==> src/rtl/hazard_fwd_ctrl_pkg.sv <==
// Shared CPU pipeline definitions: operand-forward select encodings and shadow entries.
// Pure declarations and combinational helpers; no state.
// Used by the hazard/forwarding controller and its sub-blocks.
package hazard_fwd_ctrl_pkg;

    // Operand mux select encodings (rs and rt muxes use the same map)
    localparam logic [1:0] FWD_RF  = 2'b00;
    localparam logic [1:0] FWD_EX  = 2'b01;
    localparam logic [1:0] FWD_MEM = 2'b10;
    localparam logic [1:0] FWD_WB  = 2'b11;

    // Shadow copy of one downstream pipeline stage, as seen by the hazard logic
    typedef struct packed {
        logic       valid;
        logic [4:0] dest;
        logic       wen;
        logic       load;
    } shadow_t;

    localparam shadow_t SHADOW_BUBBLE = '0;

    // A stage produces a source operand only if it really writes that non-zero register
    function automatic logic src_match(input shadow_t e, input logic [4:0] src,
                                       input logic used);
        return used && e.valid && e.wen && (e.dest == src) && (src != 5'd0);
    endfunction

    // Youngest producer wins: EX, then MEM, then WB, else the register file
    function automatic logic [1:0] fwd_select(input shadow_t ex, input shadow_t mem,
                                              input shadow_t wb, input logic [4:0] src,
                                              input logic used);
        if (src_match(ex, src, used))       return FWD_EX;
        else if (src_match(mem, src, used)) return FWD_MEM;
        else if (src_match(wb, src, used))  return FWD_WB;
        else                                return FWD_RF;
    endfunction

endpackage

==> src/rtl/hazard_fwd_ctrl_md_busy_cnt.sv <==
// Mul/div occupancy counter: loads LAT-1 when a mul/div enters EX, counts down to zero.
// Busy flag is registered state (no combinational path from load_i).
// No backpressure: a load while busy is never issued by the controller.
module md_busy_cnt
    import hazard_fwd_ctrl_pkg::*;
#(
    parameter int unsigned LAT = 4
) (
    input  logic clk_i,
    input  logic rst_i,
    input  logic load_i,
    output logic busy_o
);

    logic [3:0] cnt_q;
    logic [3:0] cnt_d;

    // Next count: reload on a new mul/div, otherwise drain towards idle
    always_comb begin
        cnt_d = cnt_q;
        if (load_i) begin
            cnt_d = 4'(LAT - 1);
        end else if (cnt_q != 4'd0) begin
            cnt_d = cnt_q - 4'd1;
        end
    end

    // Counter register; reset abandons any mul/div in flight
    always_ff @(posedge clk_i) begin
        if (rst_i) begin
            cnt_q <= 4'd0;
        end else begin
            cnt_q <= cnt_d;
        end
    end

    assign busy_o = (cnt_q != 4'd0);

endmodule

==> src/rtl/hazard_fwd_ctrl.sv <==
// Hazard detection and operand-forwarding control for a 5-stage pipeline with multi-cycle mul/div.
// Selects are combinational from ID inputs and shadow state; shadow entries update every cycle.
// Stalls IF/ID for one cycle on load-use, and for MD_LAT-1 cycles while a mul/div occupies EX.
module hazard_fwd_ctrl
    import hazard_fwd_ctrl_pkg::*;
#(
    parameter int unsigned MD_LAT = 4
) (
    input  logic       clk,
    input  logic       rst,
    input  logic       id_valid,
    input  logic [4:0] id_rs,
    input  logic [4:0] id_rt,
    input  logic       id_rs_used,
    input  logic       id_rt_used,
    input  logic [4:0] id_rd,
    input  logic       id_wen,
    input  logic       id_is_load,
    input  logic       id_is_md,
    input  logic       flush,
    output logic [1:0] fwd_a_sel,
    output logic [1:0] fwd_b_sel,
    output logic       stall,
    output logic       bubble
);

    shadow_t ex_q, mem_q, wb_q;
    shadow_t ex_d, mem_d, wb_d;
    shadow_t id_entry;
    logic    md_busy;
    logic    load_use;
    logic    id_enters;
    logic    md_load;

    // A killed or absent ID instruction can never cause a load-use stall
    assign load_use = id_valid && !flush && ex_q.load &&
                      (src_match(ex_q, id_rs, id_rs_used) || src_match(ex_q, id_rt, id_rt_used));

    assign stall  = load_use || md_busy;
    assign bubble = load_use && !md_busy;

    assign fwd_a_sel = fwd_select(ex_q, mem_q, wb_q, id_rs, id_rs_used);
    assign fwd_b_sel = fwd_select(ex_q, mem_q, wb_q, id_rt, id_rt_used);

    // Flush has no effect while busy: EX is frozen and the branch unit holds flush until stall drops
    assign id_enters = id_valid && !flush && !load_use && !md_busy;
    assign md_load   = id_enters && id_is_md;

    assign id_entry = '{valid: 1'b1, dest: id_rd, wen: id_wen, load: id_is_load};

    md_busy_cnt #(
        .LAT (MD_LAT)
    ) u_md_busy_cnt (
        .clk_i  (clk),
        .rst_i  (rst),
        .load_i (md_load),
        .busy_o (md_busy)
    );

    // Shadow pipeline advance; a busy mul/div freezes EX and feeds bubbles into MEM
    always_comb begin
        ex_d  = ex_q;
        mem_d = SHADOW_BUBBLE;
        wb_d  = mem_q;
        if (!md_busy) begin
            ex_d  = id_enters ? id_entry : SHADOW_BUBBLE;
            mem_d = ex_q;
        end
    end

    // Shadow entry registers
    always_ff @(posedge clk) begin
        if (rst) begin
            ex_q  <= SHADOW_BUBBLE;
            mem_q <= SHADOW_BUBBLE;
            wb_q  <= SHADOW_BUBBLE;
        end else begin
            ex_q  <= ex_d;
            mem_q <= mem_d;
            wb_q  <= wb_d;
        end
    end

endmodule

==> config.mk <==
export PLATFORM = asap7
export DESIGN_NAME = hazard_fwd_ctrl
export DESIGN_NICKNAME = d
export VERILOG_FILES = /design/src/rtl/hazard_fwd_ctrl_pkg.sv /design/src/rtl/hazard_fwd_ctrl_md_busy_cnt.sv /design/src/rtl/hazard_fwd_ctrl.sv
export SDC_FILE = /design/constraint.sdc
export NUM_CORES = 1
export LEC_CHECK = 0
export ABC_AREA = 1
export BUFFER_PORTS_ARGS = -buffer_cell BUFx2_ASAP7_75t_R
export CAP_MARGIN = 20
export CORE_MARGIN = 1
export CORE_UTILIZATION = 25
export CORNER = TC
export DETAILED_ROUTE_END_ITERATION = 7
export PLACE_DENSITY = 0.42
export SLEW_MARGIN = 20
export SYNTH_ARGS = -nofsm -noshare
export SYNTH_HDL_FRONTEND = slang
export SYNTH_SLANG_ARGS = --single-unit
==> constraint.sdc <==
# times in ps, capacitances in fF
create_clock -name clk -period 300 [get_ports clk]
set_input_delay 45 -clock clk [delete_from_list [all_inputs] [get_ports clk]]
set_output_delay 45 -clock clk [all_outputs]
set_load 10 [all_outputs]
==> flow_summary.json, run 1 <==
{
  "crit_path_start": "ex_q[4]",
  "firstDrtPassIters": 2,
  "portBuffers": 29,
  "wl_per_cell_um": 1.59,
  "arrival_ps": 291,
  "clockPowerShare_pct": 14.2,
  "viasPerCell": 5.19,
  "hold_buffers": 0,
  "fin_crit_sh_pct": 112,
  "cts.path.max_buffers": 2,
  "yosysUniqueCellTypes": 28,
  "final_area_sq_um": 35.1,
  "h-tree-depth": 1,
  "core-area_sq_um": 113,
  "startpoint_type": "register",
  "switchingPower_mw": 0.161,
  "clock-sinks": 26,
  "status": "finished, violations left",
  "avgSynthCellArea_sq_um": 0.129,
  "ir_worst_vdd_mv": 4.13,
  "p_per_area_nw_per_um2": 11200,
  "cp_common_cell": "NAND2x1",
  "cts_tree": "built",
  "row_count": 39,
  "clk_latency_ps": 54,
  "die_x_um": 12.8,
  "endpoint_kind": "output port",
  "wl_um": 559,
  "multi_input_area_sq_um": 18.5,
  "start_util_pct": 25.8,
  "synth_ff_type": "DFFHQNx1",
  "synth_top_area_cell": "DFFHQNx1",
  "r2r-start": "ex_q[4]",
  "violations": "negative setup slack",
  "diodes": 0,
  "drv_cap": 0,
  "dp_hpwl_um": 465,
  "setup_tns_ps": -178,
  "die_h_um": 12.8,
  "critPathMaxFanout": 5,
  "synth.top_cells.by_area": "DFFHQNx1 (26%), XOR2x2 (9.3%), NAND2x1 (9.0%), NOR2x1 (9.0%), NAND3x1 (5.5%)",
  "p_leak_nw": 30.0,
  "place_congestion": 0.529,
  "swShare_pct": 40.9,
  "tightest_slew_ps": 74.3,
  "die_area_sq_um": 164,
  "maxSlewViolCount": 0,
  "fmax_ghz": 2.98,
  "p_total_mw": 0.393,
  "synth_top_area_share_pct": 26.0,
  "crit_chain": "XOR2x2 > NAND2x1 > NOR2x1 > NAND2x1 > NAND2x2 > AOI21x1 > INVx1 > BUFx6f",
  "finish.net_count": 298,
  "path_clk_slew_ps": 28,
  "ant_nets": 0,
  "num_io_pins": 30,
  "regArea_sq_um": 7.64,
  "p_comb_share_pct": 51.7,
  "crit_family": "flip-flops",
  "cp.required_ps": 255,
  "hold_viol": 0,
  "ys_warn_count": 1,
  "postPlaceCellArea_sq_um": 32.9,
  "wl_m2_um": 259,
  "wl_m4_um": 29,
  "synthArstFlopShare_pct": 0,
  "grtUsageTotal_pct": 4.36,
  "internal_power_mw": 0.232,
  "power_frac_seq_pct": 34.1,
  "rsz0062_at_grt": "yes",
  "area_growth_pct": 20.3,
  "cts_root_buffer": "BUFx4",
  "path_class": "register to output port",
  "min_period_ps": 336,
  "hold_start": "id_rd[3]",
  "drc": 0,
  "grt_overflow": 0,
  "fin_ws_ps": -35.7,
  "syn-num-nets": 250,
  "drive_gt1_share_pct": 39.2,
  "m3_length_um": 256,
  "crit_path_max_incr_delay_ps": 80,
  "syn_area_sq_um": 29.2,
  "finClkSkew_ps": 2.94,
  "fillers": 588,
  "drt_iter0_drc": 18,
  "cts_buffers": 3,
  "slew_headroom_pct": 76.8,
  "cpMaxStageDelayCell": "DFFHQNx2",
  "syn_inst": 226,
  "grt_pass1_vias": 1758,
  "crit_buf_inv": 2,
  "grt_max_degree": 18,
  "hold_class": "primary input to register",
  "num_vias": 1820,
  "yosys_register_bits": 26,
  "grt_pass1_wl_um": 893,
  "ys_seq_area_share_pct": 26.0,
  "setup_violations": 6
}
through the flow:
step	hold slack, ps	instances	util (%)	setup WS [ps]
after detailed placement	60.4	333	29.0	-3.17
after CTS	11.1	345	30.5	-37.8
after global routing	11.2	351	31.0	-50.3
final	11.6	351	31.0	-35.7
after global placement	60.5	333	29.0	-3.48
after floorplan	55.0	226	-	4.86
metal layers:
| layer | part of all wire, % | track usage (%) |
|---|---|---|
| M4 | 5.2 | 1.43 |
| M6 | 0 | 0 |
| M2 | 46 | 10.5 |
| M3 | 46 | 8.29 |
| M7 | 0 | 0 |
| M5 | 2.5 | 1.00 |
path summary, 6_finish.rpt:
kind / end / slack [ps] / cells after the start
min reg2reg: wb_q[1] / 60 / 1
max reg2reg: ex_q[4] / 17 / 10
min: ex_q[5] / 12 / 3
max: stall / -36 / 8
synth_stat cells, drive strengths merged (3+ instances only):
| cell type | number |
|---|---|
| AND3 | 8 |
| AOI21 | 12 |
| NAND3 | 10 |
| INV | 32 |
| NAND2 | 31 |
| AND5 | 3 |
| OR3 | 3 |
| BUF | 11 |
| AND2 | 6 |
| XNOR2 | 16 |
| OAI21 | 4 |
| NOR2 | 33 |
| XOR2 | 18 |
| DFFHQN | 26 |
cell usage in the layout, fill, tap and decap left out:
cell,netlist,routed
AND2x2,6,6
AND3x1,8,8
AND5x1,3,3
AO21x1,1,1
AO22x1,2,2
AO31x2,1,1
AOI21x1,12,12
BUFx2,0,23
BUFx3,0,23
BUFx4,0,3
BUFx4f,0,2
BUFx6f,10,7
DFFHQNx1,26,22
DFFHQNx2,0,4
INVx1,28,27
INVx2,4,5
NAND2x1,30,29
NAND2x2,1,2
NAND3x1,10,10
NOR2x1,30,30
NOR2x2,3,3
NOR3x1,2,2
OAI21x1,4,4
OAI22x1,2,2
OR2x2,1,1
OR3x1,3,3
OR4x1,2,2
OR5x1,2,2
XNOR2x1,6,6
XNOR2x2,10,10
XOR2x1,1,1
XOR2x2,17,17
layout make-up:
cell class	count	share of cell area (%)
clock buffer	4	1.20
timing repair buffer	54	13.7
inverter	32	4.19
sequential	26	21.8
multi-input combinational	157	52.6
tap	78	6.48
state kept, by name, summed over array words and instances, names as in the netlist:
| register | cells |
|---|---|
| ex_q | 8 |
| mem_q | 7 |
| wb_q | 7 |
| u_md_busy_cnt.cnt_q | 4 |
worst min-delay path, delay by kind of cell:
kind | cells | cell delay (ps)
simple gates | 1 | 14
buf+inv | 1 | 16
compound gates | 1 | 9
cell families (layout without fill, tap and decap cells):
logic type | after synthesis | in the layout | share of synthesized area, %
xor gates and xnor gates | 34 | 34 | 19.0
AOI/OAI and AO/OA | 22 | 22 | 9.40
DFF | 26 | 26 | 26.0
and+or+nand+nor | 101 | 101 | 34.7
buffers and inverters | 43 | 90 | 10.9
power by group through the flow:
stage / registers (mW) / logic, mW / clock network, mW
finish: 0.134 / 0.203 / 0.0559
global route: 0.135 / 0.214 / 0.0607
CTS: 0.134 / 0.198 / 0.0577
detailed placement: 0.139 / 0.189 / 0
global placement: 0.139 / 0.189 / 0
floorplan: 0.139 / 0.168 / 0
timing repair:
item / CTS / global route
endpoints found under the hold margin: 0 / 0
resized for setup: 23 / 2
pin swaps: 20 / 9
setup buffers: 8 / 6
endpoints found under the setup margin: 6 / 8
(Power assumes the default switching activity.)
==> run 2: changes to the inputs <==
--- a/config.mk
+++ b/config.mk
@@ -16,4 +16,6 @@
 export SLEW_MARGIN = 20
 export SYNTH_ARGS = -nofsm -noshare
 export SYNTH_HDL_FRONTEND = slang
+export SYNTH_HIERARCHICAL = 1
+export SYNTH_MINIMUM_KEEP_SIZE = 0
 export SYNTH_SLANG_ARGS = --single-unit
==> run 2 against run 1 <==
The flow still finishes with violations (negative setup slack); sequential share of layout area grew 2.8 points; area after synthesis shrank 15%; routed wire length shrank 17%; design area shrank 12%; synthesized cell count shrank 15%; fmax grew 2.9%; combinational power shrank 51%.
==> flow_summary.json, run 2 <==
{
  "status": "finished, violations left",
  "violations": "negative setup slack",
  "fin_ws_ps": -26.2,
  "r2r_end": "u_md_busy_cnt/cnt_q[3]",
  "cts_tree": "built",
  "grt_pass1_wl_um": 721,
  "die_area_sq_um": 143,
  "min_period_ps": 326,
  "fin_crit_sh_pct": 109,
  "cp.required_ps": 255,
  "maxSlewViolCount": 0,
  "r2r-start": "ex_q[2]",
  "worstHoldPathCells": 3,
  "clk_latency_ps": 50,
  "synth.top_cells.by_area": "DFFHQNx1 (31%), XOR2x2 (13%), NAND2x1 (8.1%), NOR2x1 (6.0%), AOI21x1 (5.6%)",
  "yosysUniqueCellTypes": 31,
  "grt_max_degree": 20,
  "yosysMostFrequentCell": "INVx1",
  "avgSynthCellArea_sq_um": 0.130,
  "hold_buffers": 0,
  "die_x_um": 12.0,
  "synthArstFlopShare_pct": 0,
  "path_clk_slew_ps": 43,
  "synth_top_area_share_pct": 30.6,
  "largest_reg_flops": 8,
  "ys_warn_count": 33,
  "h-tree-depth": 1,
  "p_per_area_nw_per_um2": 8530,
  "place_congestion": 0.521,
  "setup_violations": 6,
  "grtUsageTotal_pct": 4.12,
  "wl_um": 464,
  "synth_top_area_cell": "DFFHQNx1",
  "grt_pass1_vias": 1534,
  "arrival_ps": 281,
  "cts.path.max_buffers": 2,
  "diodes": 0,
  "wl_per_cell_um": 1.52,
  "firstDrtPassIters": 3,
  "cts_root_buffer": "BUFx2",
  "portBuffers": 29,
  "tightest_slew_ps": 121,
  "yosys_register_bits": 26,
  "num_io_pins": 30,
  "finish.net_count": 259,
  "rrSetupSlack_ps": 5,
  "startpoint_type": "register",
  "final_area_sq_um": 30.8,
  "drive_gt1_share_pct": 41.0,
  "endpoint_kind": "output port",
  "utilization_pct": 31.9,
  "rsz0062_at_grt": "yes",
  "clock-sinks": 26,
  "worstHoldEndpoint": "ex_q[1]",
  "finClkSkew_ps": 4.74,
  "core-area_sq_um": 96.6,
  "final_cell_mix": "INVx1 (27), BUFx2 (26), DFFHQNx1 (26)",
  "drv_cap": 0,
  "slew_headroom_pct": 62.1,
  "start_util_pct": 25.7,
  "hold_class": "primary input to register",
  "syn_area_sq_um": 24.8,
  "ys_seq_area_share_pct": 30.6,
  "p_leak_nw": 26.1,
  "syn-num-nets": 215,
  "top_register": "ex_q",
  "area_growth_pct": 24.2,
  "path_class": "register to output port",
  "die_h_um": 12.0,
  "drt_iter0_drc": 19,
  "row_count": 36,
  "reg2regPathDepth": 10,
  "hold_start": "id_wen",
  "mostFrequentLayoutCell": "INVx1",
  "drc": 0,
  "syn_inst": 191,
  "ir_worst_vdd_mv": 2.08,
  "dp_hpwl_um": 400,
  "grt_overflow": 0,
  "cts_buffers": 3,
  "synth_ff_type": "DFFHQNx1",
  "fmax_ghz": 3.07,
  "reg_top3": "ex_q: 8 flops, mem_q: 7 flops, wb_q: 7 flops",
  "yosys-top-cells-count": "INVx1 (28), DFFHQNx1 (26), NAND2x1 (23)",
  "postPlaceCellArea_sq_um": 29.2,
  "critPathMaxFanout": 3,
  "hold_viol": 0,
  "viasPerCell": 5.15,
  "setup_tns_ps": -126,
  "num_vias": 1577,
  "ant_nets": 0
}
run 2: cell type report:
class / count / area, sq um
Clock buffer: 4 / 0.335
Fill cell: 488 / 65.8
Inverter: 29 / 1.30
Multi-Input combinational cell: 131 / 15.6
Sequential cell: 26 / 7.58
Tap cell: 72 / 2.10
Timing Repair Buffer: 44 / 3.89
run 2: what timing repair did:
action,CTS,global route
gates cloned,0,0
endpoints found under the hold margin,0,0
gates resized for setup,19,3
pin swaps,24,10
setup endpoints to repair,6,13
setup buffers,5,4
run 2: worst max path at each step:
stage                                      start  cells after the start                endpoint
final                                    ex_q[2]                      8                   stall
after detailed placement                id_rs[1]                     10  u_md_busy_cnt/cnt_q[3]
after global routing                     ex_q[2]                      8                   stall
after CTS                                ex_q[2]                      7                  bubble
after floorplan           u_md_busy_cnt/cnt_q[0]                      7                   stall
after global placement                  id_rs[1]                      9                   stall
run 2: cells by family after synthesis:
logic type	count (synthesis)	synth area share, %
AO/OA/AOI/OAI	26	12.5
XOR/XNOR	24	15.5
buffers and inverters	34	6.99
flip-flops	26	30.6
AND/OR/NAND/NOR	81	34.4
run 2: power by group:
| group | switching, mW | leakage, nW | total, mW | internal (mW) |
|---|---|---|---|---|
| Clock | 0.0301 | 0.341 | 0.0466 | 0.0165 |
| Sequential | 0.00628 | 5.73 | 0.117 | 0.111 |
| Combinational | 0.0549 | 20.0 | 0.0992 | 0.0443 |
| Total | 0.0913 | 26.1 | 0.263 | 0.171 |
run 2: metal layers:
metal  global-route usage, %  wire [um]
M2                      9.60        210
M3                      8.00        209
M4                      1.55         34
M5                     0.953          9
M6                         0          0
M7                         0          0
run 2: metrics by stage:
stage	cells	power (mW)	hold WS [ps]	setup WS, ps
after global routing	306	0.272	11.7	-39.2
after floorplan	191	0.194	39.7	7.13
after detailed placement	294	0.213	56.1	8.06
final	306	0.263	14.1	-26.2
after CTS	303	0.262	13.3	-29.5
after global placement	294	0.214	55.9	8.14
run 2: critical path: stages, from the launching register on:
cell      delay (ps)
DFFHQNx1          73
XOR2x2            37
NAND2x1           14
NOR2x1            12
NAND2x1           24
NAND2x2           15
AOI21x1           16
INVx1             13
BUFx6f            24
==> run 3: changes to the inputs <==
--- a/config.mk
+++ b/config.mk
@@ -8,11 +8,13 @@
 export ABC_AREA = 1
 export BUFFER_PORTS_ARGS = -buffer_cell BUFx2_ASAP7_75t_R
 export CAP_MARGIN = 20
+export CELL_PAD_IN_SITES_DETAIL_PLACEMENT = 0
+export CELL_PAD_IN_SITES_GLOBAL_PLACEMENT = 1
 export CORE_MARGIN = 1
 export CORE_UTILIZATION = 25
 export CORNER = TC
 export DETAILED_ROUTE_END_ITERATION = 7
-export PLACE_DENSITY = 0.42
+export PLACE_DENSITY = 0.5
 export SLEW_MARGIN = 20
 export SYNTH_ARGS = -nofsm -noshare
 export SYNTH_HDL_FRONTEND = slang
==> run 3 against run 2 <==
The flow still finishes with violations (negative setup slack); sequential share of layout area is 0.15 points higher; worst setup slack worse by 3.9 ps; via count is 0.32% higher; largest power group unchanged; highest routed layer unchanged.
==> flow_summary.json, run 3 (same netlist as run 2, synthesis figures left out) <==
{
  "reg_top3": "ex_q: 8 flops, mem_q: 7 flops, wb_q: 7 flops",
  "wl_m2_um": 205,
  "wl_um": 466,
  "dp_hpwl_um": 401,
  "portBuffers": 29,
  "rsz0062_at_grt": "yes",
  "placed_cells": 293,
  "hold_class": "primary input to register",
  "ir_worst_vdd_mv": 1.73,
  "cts_buffers": 3,
  "cts.path.max_buffers": 2,
  "finClkSkew_ps": 5.68,
  "setup_violations": 6,
  "p_leak_nw": 25.9,
  "final_cell_mix": "INVx1 (26), BUFx2 (26), DFFHQNx1 (26)",
  "drive_gt1_share_pct": 40.9,
  "fin_ws_ps": -30.1,
  "area_growth_pct": 23.4,
  "drv_cap": 0,
  "path_class": "register to output port",
  "drt_iter0_drc": 29,
  "critPathMaxFanout": 3,
  "slew_headroom_pct": 62.7,
  "path_clk_slew_ps": 47,
  "firstDrtPassIters": 2,
  "cts_tree": "built",
  "arrival_ps": 285,
  "ant_nets": 0,
  "core-area_sq_um": 96.6,
  "num_io_pins": 30,
  "maxSlewViolCount": 0,
  "cts_root_buffer": "BUFx2",
  "num_vias": 1582,
  "fmax_ghz": 3.03,
  "die_h_um": 12.0,
  "grt_pass1_wl_um": 748,
  "hold_viol": 0,
  "status": "finished, violations left",
  "m3_length_um": 216,
  "grt_max_degree": 20,
  "fin_crit_sh_pct": 110,
  "diodes": 0,
  "violations": "negative setup slack",
  "endpoint_kind": "output port",
  "p_total_mw": 0.262,
  "clk_latency_ps": 52,
  "grt_pass1_vias": 1613,
  "reg2regPathDepth": 10,
  "place_congestion": 0.522,
  "drc": 0,
  "grt_overflow": 0,
  "die_area_sq_um": 143,
  "h-tree-depth": 1,
  "cp.required_ps": 255,
  "p_per_area_nw_per_um2": 8540,
  "die_x_um": 12.0,
  "dp_slack_ps": 9.34,
  "finish.net_count": 257,
  "tightest_slew_ps": 119,
  "min_period_ps": 330,
  "startpoint_type": "register",
  "clock-sinks": 26,
  "largest_reg_flops": 8,
  "row_count": 36,
  "wl_m4_um": 31,
  "grtUsageTotal_pct": 4.26,
  "worstHoldPathCells": 3,
  "start_util_pct": 25.7,
  "top_register": "ex_q",
  "wl_per_cell_um": 1.53,
  "final_cells": 304,
  "viasPerCell": 5.20
}
-- run 3: area by class of cell --
class | instances | area [sq um]
Fill cell | 487 | 65.9
Timing Repair Buffer | 42 | 3.69
Clock buffer | 4 | 0.335
Inverter | 29 | 1.31
Sequential cell | 26 | 7.58
Tap cell | 72 | 2.10
Multi-Input combinational cell | 131 | 15.6
-- run 3: report_power, final --
group	leakage, nW	switching, mW	internal, mW
clock	0.341	0.0319	0.0165
combinational	19.9	0.0545	0.0417
sequential	5.73	0.00636	0.111
-- run 3: critical path: stages, from the launching register on --
cell and delay, ps:
DFFHQNx1 72, XOR2x2 42, NAND2x1 12, NOR2x1 14
NAND2x1 17, NAND2x2 19, AND3x1 30, BUFx6f 25
-- run 3: worst paths after layout --
check / from / end / slack (ps)
worst min-delay path: id_rd[3] / ex_q[5] / 12
worst min register to register: mem_q[7] / wb_q[7] / 55
worst max-delay path: ex_q[6] / bubble / -30
worst max register to register: ex_q[5] / u_md_busy_cnt/cnt_q[3] / 5
-- run 3: per-stage QoR --
| step | TNS (ps) | hold slack (ps) | instance area [sq um] | util [%] |
|---|---|---|---|---|
| 6_report | -126 | 11.8 | 30.6 | 31.7 |
| 5_1_grt | -207 | 9.84 | 30.6 | 31.7 |
| 4_1_cts | -147 | 11.0 | 30.5 | 31.5 |
| 3_5_place_dp | 0 | 56.7 | 29.1 | 30.1 |
| 3_3_place_gp | 0 | 56.2 | 29.1 | 30.1 |
| 2_1_floorplan | 0 | 39.7 | 24.8 | - |
-- run 3: per-layer routing --
layer,part of all wire (%),track usage [%],up-vias
M1,-,-,687
M2,44,9.73,839
M3,46,8.53,46
M4,6.7,1.21,10
M5,2.8,1.28,0
M6,0,0,0
M7,0,0,-
-- run 3: repair_timing --
action / 4_1_cts / 5_1_grt
hold endpoints to repair: 0 / 0
hold buffers: 0 / 0
pin swaps: 12 / 8
gates resized for setup: 19 / 3
setup buffers: 6 / 2
endpoints found under the setup margin: 6 / 11
